<file path="src/rtl/inst_loader.sv">
// inst_loader: packs a boot byte stream (most significant byte first) into 32-bit
// instruction words and writes them from address 0 until END_MARKER arrives.
// Define INST_LOADER_CHECKSUM_EN to require a trailing modulo-256 checksum byte.
module inst_loader #(
    parameter int          ADDR_WIDTH = 14,
    parameter logic [31:0] END_MARKER = 32'hFFFF_FFFF
) (
    input  logic                  clk,
    input  logic                  rst_n,
    input  logic                  start,
    input  logic                  in_valid,
    input  logic [7:0]            in_data,
    output logic                  in_ready,
    output logic                  imem_we,
    output logic [ADDR_WIDTH-1:0] imem_addr,
    output logic [31:0]           imem_wdata,
    output logic                  busy,
    output logic                  done,
    output logic [ADDR_WIDTH:0]   word_count,
    output logic                  overflow,
    output logic                  cksum_err
);

`ifdef INST_LOADER_CHECKSUM_EN
    typedef enum logic [2:0] {IDLE, RECV, WRITE, CHECK, DONE} state_t;
`else
    typedef enum logic [2:0] {IDLE, RECV, WRITE, DONE} state_t;
`endif

    // Full memory: the counter reaches 2**ADDR_WIDTH while the address has wrapped to 0.
    localparam logic [ADDR_WIDTH:0] MAX_WORDS = {1'b1, {ADDR_WIDTH{1'b0}}};

    state_t      state;
    state_t      state_next;
    logic [1:0]  byte_idx;
    logic [31:0] word;
    logic [31:0] word_next;
    logic        accept;
    logic        last_byte;
    logic        restart;

`ifdef INST_LOADER_CHECKSUM_EN
    logic [7:0]  sum;
    logic        cksum_q;
    assign cksum_err = cksum_q;
`else
    assign cksum_err = 1'b0;
`endif

    // Shifting left by a byte places the first byte of a word in [31:24].
    assign word_next  = {word[23:0], in_data};
    assign last_byte  = (state == RECV) && accept && (byte_idx == 2'd3);
    assign restart    = start && ((state == IDLE) || (state == DONE));
    assign imem_wdata = word;

    always_comb begin
        state_next = state;
        in_ready   = 1'b0;
        imem_we    = 1'b0;
        busy       = 1'b0;
        done       = 1'b0;
        case (state)
            IDLE: begin
                if (start) state_next = RECV;
            end
            RECV: begin
                in_ready = 1'b1;
                busy     = 1'b1;
            end
            WRITE: begin
                imem_we    = 1'b1;
                busy       = 1'b1;
                state_next = RECV;
            end
`ifdef INST_LOADER_CHECKSUM_EN
            CHECK: begin
                in_ready = 1'b1;
                busy     = 1'b1;
            end
`endif
            DONE: begin
                done = 1'b1;
                if (start) state_next = RECV;
            end
            default: state_next = IDLE;
        endcase

        accept = in_valid && in_ready;

        if ((state == RECV) && accept && (byte_idx == 2'd3)) begin
            if (word_next == END_MARKER) begin
`ifdef INST_LOADER_CHECKSUM_EN
                state_next = CHECK;
`else
                state_next = DONE;
`endif
            end else if (word_count == MAX_WORDS) begin
                state_next = DONE;
            end else begin
                state_next = WRITE;
            end
        end
`ifdef INST_LOADER_CHECKSUM_EN
        if ((state == CHECK) && accept) state_next = DONE;
`endif
    end

    always_ff @(posedge clk or negedge rst_n) begin
        if (!rst_n) begin
            state      <= IDLE;
            byte_idx   <= '0;
            word       <= '0;
            imem_addr  <= '0;
            word_count <= '0;
            overflow   <= 1'b0;
`ifdef INST_LOADER_CHECKSUM_EN
            sum        <= '0;
            cksum_q    <= 1'b0;
`endif
        end else begin
            state <= state_next;

            if (restart) begin
                byte_idx   <= '0;
                imem_addr  <= '0;
                word_count <= '0;
                overflow   <= 1'b0;
`ifdef INST_LOADER_CHECKSUM_EN
                sum        <= '0;
                cksum_q    <= 1'b0;
`endif
            end

            if ((state == RECV) && accept) begin
                byte_idx <= byte_idx + 2'd1;
                word     <= word_next;
`ifdef INST_LOADER_CHECKSUM_EN
                sum      <= sum + in_data;
`endif
            end

            if (last_byte && (word_next != END_MARKER) && (word_count == MAX_WORDS))
                overflow <= 1'b1;

            if (state == WRITE) begin
                imem_addr  <= imem_addr + ADDR_WIDTH'(1);
                word_count <= word_count + (ADDR_WIDTH + 1)'(1);
            end

`ifdef INST_LOADER_CHECKSUM_EN
            // The checksum byte itself is compared, never accumulated.
            if ((state == CHECK) && accept)
                cksum_q <= (in_data != sum);
`endif
        end
    end

endmodule

</file>
<file path="config.mk">
export PLATFORM = asap7
export DESIGN_NAME = inst_loader
export DESIGN_NICKNAME = d
export VERILOG_FILES = /design/src/rtl/inst_loader.sv
export SDC_FILE = /design/constraint.sdc
export NUM_CORES = 1
export LEC_CHECK = 0
export BUFFER_PORTS_ARGS = -buffer_cell BUFx2_ASAP7_75t_R
export CORE_MARGIN = 1
export CORE_UTILIZATION = 56
export CORNER = TC
export CTS_CLUSTER_SIZE = 30
export DETAILED_ROUTE_END_ITERATION = 6
export PLACE_DENSITY = 0.82
export RECOVER_POWER = 50
export SLEW_MARGIN = 5
export SYNTH_ARGS = -nofsm -noshare
export SYNTH_HDL_FRONTEND = slang
export SYNTH_SLANG_ARGS = --single-unit
export TNS_END_PERCENT = 100
</file>
<file path="constraint.sdc">
# times in ps, capacitances in fF
create_clock -name clk -period 338 [get_ports clk]
set_input_delay 67.6 -clock clk [delete_from_list [all_inputs] [get_ports clk]]
set_output_delay 67.6 -clock clk [all_outputs]
set_load 5 [all_outputs]
</file>
==> flow_summary.ini, run 1 <==
[floorplan]
chipHeight_um = 11.5
ios = 79
die_w_um = 11.5
initial_utilization_pct = 56.8
core_um2 = 89.8
die-area_um2 = 133
rows = 35

[yosys]
synth_top_area_share_pct = 49.0
synth-seq-area-share_pct = 49.0
synth_largest_area_cell = DFFASRHQNx1
ys.flop_type = DFFASRHQNx1
synthCells = 373
yosys_warnings = 1
synth_commonest_cells = 70 x INVx1, 66 x DFFASRHQNx1, 37 x OA21x2
yosysMostFrequentCell = INVx1
synthTopCellsByArea = DFFASRHQNx1 49%, OA21x2 7.4%, INVx1 6.0%, AO21x1 5.5%, NAND2x1 5.0%
synth_area_um2 = 51.0
ys_ff_latch = 66
postSynthAreaPerCell_um2 = 0.137
yosysUniqueCellTypes = 33
async_reset_ff_share_pct = 100

[global_route]
grt_max_degree = 59
grt_overflow = 0
grt_use_total_pct = 9.14
grt_pass1_vias = 3518
grt_pass1_wl_um = 1610

[clocking]
root_buffer = BUFx2
cts_made_buffers = 9
htreeDepth = 3
cts_tree = built
clk_pin_slew_ps = 37
cts.sinks = 66
clk_latency_ps = 64
ctsHoldBuffers = 0
clockBufferDepth = 2

[timing]
setup_violations = 0
fin_crit_sh_pct = 95.5
finalMaxSlewViolations = 0
hold_viol = 0
finalCriticalPeriod_ps = 323
slew_headroom_pct = 45.7
worst_clock_skew_ps = 7.37
worst_pin_slew_ps = 174
tns_ps = 0
rsz0062_at_grt = false
fmax_mhz = 3100

[worst_hold_path]
hold_path_class = in -> async

[routing]
drt-vias-per-instance = 6.63
drc = 0
routed_wl_um = 1000
wl_m2_um = 356
ant_nets = 0
num_vias = 3909
first_iter_violations = 92
wire_per_inst_um = 1.69
drtPass1Iterations = 3
wl_m4_um = 112
dr_wl_m3_um = 482

[outcome]
outcome = complete, no violations

[cells_and_area]
syn_to_final_growth_pct = 21.8
drive_gt1_share_pct = 31.9
fin_nets = 527
fin_area_um2 = 62.1
n_antenna_cell = 0
fill_cells = 497

[placed_design]
hpwl_um = 736
place_area_um2 = 60.7
gp_congestion = 0.546
io_buffers = 77

[critical_path]
critPathLaunch = state[1]
crit_fanout = 12
r2r_start = state[0]
cp.arrival_ps = 255
crit_type = reg -> out
critical_path_required_ps = 270
endpoint_kind = primary output
cp-start-kind = flip-flop

[power_and_ir_drop]
peakVddDrop_mv = 7.01
power_density_mw_per_mm2 = 15600
p_leak_nw = 44.7

[flow_run]
cap_viol_max_count = 0
[layout make-up]
class | instances | area (µm²) | share of cell area, %
tie cells | 67 | 2.93 | 4.72
multi-input cells | 214 | 21.2 | 34.1
inverters | 71 | 3.15 | 5.07
clock inverters | 5 | 0.437 | 0.704
flip-flops and latches | 66 | 25.0 | 40.3
repair buffers | 85 | 6.27 | 10.1
clock buffers | 11 | 1.04 | 1.67
well taps | 70 | 2.04 | 3.28
repair inverters | 1 | 0.0583 | 0.0939
[final timing paths]
check / to / slack, ps / cells past startpoint
max: imem_we / 15 / 4
min: imem_wdata[27] / 15 / 1
max reg2reg: imem_wdata[0] / 21 / 5
min reg2reg: imem_addr[6] / 62 / 1
max in group asynchronous: imem_addr[4] / 181 / 2
min in group clk: state[1] / 31 / 3
[through the flow]
step,hold WS [ps],setup slack (ps),instances,power [W],util (%)
after CTS,17.1,4.47,588,0.000969,69.3
after floorplan,46.4,68.1,438,0.000724,-
after detailed placement,64.0,53.5,572,0.000830,67.6
final,15.1,15.4,590,0.000970,69.2
after global routing,13.7,3.08,590,0.00100,69.2
after global placement,62.6,58.2,572,0.000824,67.6
[report_power, final]
part / internal (W) / switching [W] / total (W)
combinational: 0.000189 / 0.000293 / 0.000481
clock: 0.0000562 / 0.0000896 / 0.000146
sequential: 0.000283 / 0.0000601 / 0.000343
total: 0.000527 / 0.000443 / 0.000970
[worst max-delay path, stage by stage (launching register included)]
cell and delay, ps:
DFFASRHQNx1 64, INVx1 28, NAND2x1 40, INVx4 24
BUFx2 34
[kinds of logic (layout without fill, tap and decap cells)]
kind of cell / count (synthesis) / in the layout / synth area share (%)
AO/OA/AOI/OAI: 100 / 100 / 20.1
XOR/XNOR: 2 / 2 / 0.629
adder cells (fa/ha/maj): 2 / 2 / 0.514
other: 2 / 67 / 0.171
flip-flops: 66 / 66 / 49.0
buffers and inverters: 91 / 173 / 9.23
AND/OR/NAND/NOR: 110 / 110 / 20.3
[cell usage in the layout (no fill, tap or decap), drive strengths merged, types with 12 or more instances in the layout]
cell type / Yosys / routed
TIEHI: 1 / 66
NAND2: 29 / 29
OA21: 37 / 37
AO21: 33 / 33
OR3: 12 / 12
INV: 71 / 77
BUF: 20 / 96
DFFASRHQN: 66 / 66
OAI21: 16 / 16
OR4: 17 / 17
[sequential cells by signal, indices dropped and copies added (netlist names)]
| name | count |
|---|---|
| state | 2 |
| overflow | 1 |
| word_count | 15 |
| imem_addr | 14 |
| byte_idx | 2 |
| imem_wdata | 32 |
[layer usage]
| metal | global-route usage, % | share of wire [%] |
|---|---|---|
| M7 | 0 | 0 |
| M6 | 0 | 0 |
| M5 | 3.42 | 4.8 |
| M4 | 2.76 | 11 |
| M3 | 18.0 | 48 |
| M2 | 20.9 | 36 |
[timing repair]
item	4_1_cts	5_1_grt
setup buffers	0	1
resized for setup	1	1
cloned	0	1
setup endpoints to repair	1	1
Note: power is estimated with default switching activity, not from simulation.
==> run 2, diff against run 1 <==
- ABC_AREA: not set -> 1
- PLACE_DENSITY: 0.82 -> 0.81
==> run 2 against run 1 <==
Against the previous run: synthesized area is 9.4% higher; setup slack worse by 4.1 ps; count of clock-buffer cells in the layout stayed put; die area is 7.8% higher; synthesized cell count is 11% higher; utilization is 0.44 points higher; critical path depth is 2 higher; sequential share of layout area is 3.1 points lower; wire length is 1.0% lower; final cell count is 8.3% higher; worst hold slack better by 1.8 ps; critical path type is now reg -> reg; largest cell class is now multi-input gates; largest power group unchanged; highest routed layer unchanged.
==> flow_summary.ini, run 2 <==
[placed_design]
hpwl_um = 754
io_buffers = 77
gp_congestion = 0.541
dp.cells = 620

[critical_path]
crit_path_max_incr_delay_ps = 76
crit_fanout = 13
crit_top_cell = INVx2
cp-start-kind = flip-flop
critPathSlowestCell = DFFASRHQNx1
cp.arrival_ps = 375
endpoint_kind = flip-flop
path_cells = BUFx2 > INVx2 > NAND2x1 > AO21x1 > INVx2 > AO22x2
critical_path.top_delay_family = compound AO/OA/AOI/OAI gates
critical_path_required_ps = 386
crit_type = reg -> reg
critPathBufInv = 3

[power_and_ir_drop]
swShare_pct = 49.3
seqPwrFrac_pct = 35.5
power_frac_comb_pct = 51.5
p_leak_nw = 46.5
clkPwrFrac_pct = 13.0
switching_power_w = 0.000552
p_int_w = 0.000568
power_density_mw_per_mm2 = 16700
peakVddDrop_mv = 5.29

[timing]
fin_hold_ws_ps = 16.9
finalCriticalPeriod_ps = 327
setup_violations = 0
finalMaxSlewViolations = 0
rsz0062_at_grt = false
worst_clock_skew_ps = 6.93
worst_pin_slew_ps = 314
slew_headroom_pct = 2.00
hold_viol = 0
tns_ps = 0
fmax_mhz = 3060
fin_crit_sh_pct = 96.7

[yosys]
synth_area_um2 = 55.8
ys.flop_type = DFFASRHQNx1
synth-seq-area-share_pct = 44.8
synthTopCellsByArea = DFFASRHQNx1 45%, NOR2x1 14%, AO21x1 6.4%, INVx1 5.2%, NAND2x1 5.0%
async_reset_ff_share_pct = 100
yosysMostFrequentCell = NOR2x1
synth_top_area_share_pct = 44.8
postSynthAreaPerCell_um2 = 0.135
ys_ff_latch = 66
synth_commonest_cells = 92 x NOR2x1, 67 x INVx1, 66 x DFFASRHQNx1
synthCells = 415
yosysUniqueCellTypes = 28
synth_largest_area_cell = DFFASRHQNx1
yosys_warnings = 1

[cells_and_area]
syn_to_final_growth_pct = 20.4
drive_gt1_share_pct = 26.1
final_cell_mix = 93 x NOR2x1, 88 x BUFx2, 67 x INVx1
fin_util_pct = 69.6
register_area_um2 = 25.0
largest_reg_flops = 32
fin_nets = 574
n_antenna_cell = 0
instances_no_fill = 639
layout_commonest_cell = NOR2x1
multi_input_area_um2 = 25.9
fill_cells = 560

[floorplan]
rows = 36
die-area_um2 = 144
ios = 79
core_um2 = 96.6
initial_utilization_pct = 57.8
die_w_um = 12.0
chipHeight_um = 12.0

[clocking]
cts_made_buffers = 9
clk_pin_slew_ps = 38
cts_tree = built
htreeDepth = 3
cts_resized = 0
clk_latency_ps = 65
root_buffer = BUFx2
clockBufferDepth = 2
cts.sinks = 66

[global_route]
grt_max_degree = 67
grt_pass1_vias = 3639
grt_overflow = 0
grt_use_total_pct = 8.62
grt_pass1_wl_um = 1660

[routing]
dr_wl_m3_um = 485
drt-vias-per-instance = 6.08
wl_m4_um = 90
first_iter_violations = 68
routed_wl_um = 990
drc = 0
wire_per_inst_um = 1.55
ant_nets = 0
num_vias = 3888
wl_m2_um = 373
drtPass1Iterations = 2

[flow_run]
cap_viol_max_count = 0

[outcome]
outcome = complete, no violations

[worst_hold_path]
hold_path_class = in -> reg
[run 2: per-layer routing]
layer	global-route usage, %	share of wire [%]
M2	19.7	38
M3	17.2	49
M4	2.61	9.1
M5	2.75	4.1
M6	0	0
M7	0	0
[run 2: cell type report]
| type | instances | area share (%) |
|---|---|---|
| sequential | 66 | 37.2 |
| clock buffer | 11 | 1.54 |
| tie | 67 | 4.36 |
| multi-input combinational | 258 | 38.5 |
| tap | 72 | 3.12 |
| timing repair buffer | 85 | 9.61 |
| inverter | 75 | 5.05 |
| clock inverter | 5 | 0.650 |
[run 2: through the flow]
stage	total power, W	cell area (µm²)	setup slack [ps]
2_1_floorplan	0.000859	58.7	98.8
3_3_place_gp	0.000975	65.8	52.7
3_5_place_dp	0.000981	65.8	48.9
4_1_cts	0.00113	67.4	9.27
5_1_grt	0.00116	67.2	4.33
6_report	0.00112	67.2	11.3
[run 2: logic make-up (layout without fill, tap and decap cells)]
logic type,count (synthesis),after routing,synth area share [%]
simple gates,170,170,29.4
buf+inv,89,176,8.38
compound gates,80,80,14.9
flops,66,66,44.8
xor+xnor,8,8,2.30
other cells,2,67,0.157
[run 2: power by group through the flow]
stage               clock [W]  combinational (W)  sequential [W]
floorplan                   0           0.000466        0.000393
global placement            0           0.000570        0.000405
detailed placement          0           0.000574        0.000407
CTS                  0.000146           0.000583        0.000397
global route         0.000154           0.000601        0.000404
finish               0.000145           0.000577        0.000397
[run 2: what timing repair did]
action,in CTS,in global routing
hold buffers,0,0
setup buffers,2,1
pin swaps,0,1
endpoints found under the setup margin,2,1
[run 2: path summary, 6_finish.rpt]
path	startpoint	to	slack, ps	cells past startpoint
max	state[0]	word_count[4]	11	6
min	in_data[3]	imem_wdata[3]	17	2
max reg2reg	state[0]	word_count[4]	11	6
min reg2reg	byte_idx[1]	byte_idx[1]	61	1
max in group asynchronous	rst_n	word_count[2]	197	2
min in group asynchronous	rst_n	imem_wdata[6]	64	2
==> run 3, diff against run 2 <==
- CORE_UTILIZATION: 56 -> 35
- PLACE_DENSITY: 0.81 -> not set
- TNS_END_PERCENT: 100 -> not set
==> run 3 against run 2 <==
Against the previous run: non-clock buffer count rose by 1; power rose by 2.4%; sequential share of layout area fell by 0.44 points; fmax rose by 5.2%; wire length rose by 12%; largest power group unchanged; highest routed layer unchanged.
==> flow_summary.ini, run 3 (synthesized netlist as in run 2, its figures left out) <==
[placed_design]
gp_congestion = 0.530
io_buffers = 77
hpwl_um = 863

[global_route]
grt_pass1_wl_um = 1770
grt_max_degree = 36
grt_use_total_pct = 6.56
grt_overflow = 0
grt_pass1_vias = 3658

[clocking]
cts.sinks = 66
clk_latency_ps = 62
ctsHoldBuffers = 0
cts_tree = built
clk_pin_slew_ps = 22
clockBufferDepth = 2
cts_made_buffers = 9
htreeDepth = 3
root_buffer = BUFx4

[floorplan]
die_w_um = 14.6
initial_utilization_pct = 35.7
rows = 46
die-area_um2 = 214
chipHeight_um = 14.6
ios = 79
core_um2 = 156

[timing]
hold_viol = 0
slew_headroom_pct = 46.3
fin_crit_sh_pct = 91.9
fmax_mhz = 3220
tns_ps = 0
worst_clock_skew_ps = 4.31
rsz0062_at_grt = false
setup_violations = 0
worst_pin_slew_ps = 172
finalMaxSlewViolations = 0
finalCriticalPeriod_ps = 311
fin_hold_ws_ps = 19.3

[cells_and_area]
drive_gt1_share_pct = 26.1
syn_to_final_growth_pct = 21.9
largest_reg_flops = 32
fill_cells = 860
n_antenna_cell = 0
final_cell_mix = 94 x NOR2x1, 82 x BUFx2, 67 x INVx1
fin_nets = 575
layout_commonest_cell = NOR2x1

[outcome]
outcome = complete, no violations

[routing]
drtPass1Iterations = 3
num_vias = 3831
drc = 0
drt-vias-per-instance = 5.81
wire_per_inst_um = 1.68
ant_nets = 0
routed_wl_um = 1110
first_iter_violations = 99

[critical_path]
critical_path_required_ps = 384
crit_path_max_incr_delay_ps = 82
path_cells = NAND2x2 > BUFx3 > BUFx3 > BUFx2 > NOR2x1 > INVx1 > OAI21x1 > NAND2x2
r2r_setup_slack_ps = 27
crit_type = reg -> reg
r2r_cells = 8
critPathSlowestCell = DFFASRHQNx1
r2r_start = state[0]
cp.arrival_ps = 357
cp-start-kind = flip-flop
crit_fanout = 16
critPathLaunch = state[0]
endpoint_kind = flip-flop
rr_endpoint = word_count[14]

[worst_hold_path]
hold_path_class = in -> async

[power_and_ir_drop]
peakVddDrop_mv = 3.33
power_density_mw_per_mm2 = 16800
p_leak_nw = 46.9

[flow_run]
cap_viol_max_count = 0
-- run 3: repair_timing --
action | in CTS | in global routing
hold endpoints to repair | 0 | 0
setup buffers | 3 | 0
resized for setup | 0 | 0
setup endpoints to repair | 1 | 0
-- run 3: how the worst max path moves through the flow --
stage                           endpoint  slack (ps)
after floorplan              byte_idx[1]          99
after global placement    word_count[10]          50
after detailed placement  word_count[11]          48
after CTS                        imem_we          26
after global routing      word_count[14]          14
final                     word_count[14]          27
-- run 3: per-stage QoR --
stage               total power [W]  instances  area [µm²]  setup slack, ps  util (%)
floorplan                  0.000859        480        58.7             98.8         -
global placement           0.000982        641        66.4             50.5      42.5
detailed placement         0.000989        641        66.4             48.5      42.5
CTS                         0.00116        659        68.4             25.8      43.7
global route                0.00119        659        68.0             13.8      43.5
finish                      0.00115        659        68.0             27.4      43.5
-- run 3: power by group --
part / total, W / switching (W) / internal, W
sequential: 0.000398 / 0.0000944 / 0.000304
combinational: 0.000580 / 0.000371 / 0.000209
clock: 0.000168 / 0.0000794 / 0.0000891
-- run 3: layout make-up --
type                    count  area [µm²]  share of cell area, %
multi-input cells         258        25.8                   37.9
clock buffers              14        1.65                   2.42
clock inverters             1      0.0729                  0.107
repair buffers             86        6.47                   9.51
flip-flops and latches     66        25.0                   36.8
tie cells                  67        2.93                   4.31
inverters                  75        3.40                   4.99
well taps                  92        2.68                   3.94
-- run 3: metal layers --
layer,track usage (%),wire [µm],up-vias
M7,0,0,-
M5,3.22,59,0
M1,-,-,1502
M4,1.92,72,64
M6,0,0,0
M3,12.3,522,164
M2,14.9,456,2101
-- run 3: critical path: cells and delay by family (launching register included) --
| family | cells | cell delay [ps] |
|---|---|---|
| AOI/OAI and AO/OA | 1 | 17 |
| DFF | 1 | 82 |
| buffers and inverters | 4 | 127 |
| and+or+nand+nor | 3 | 67 |
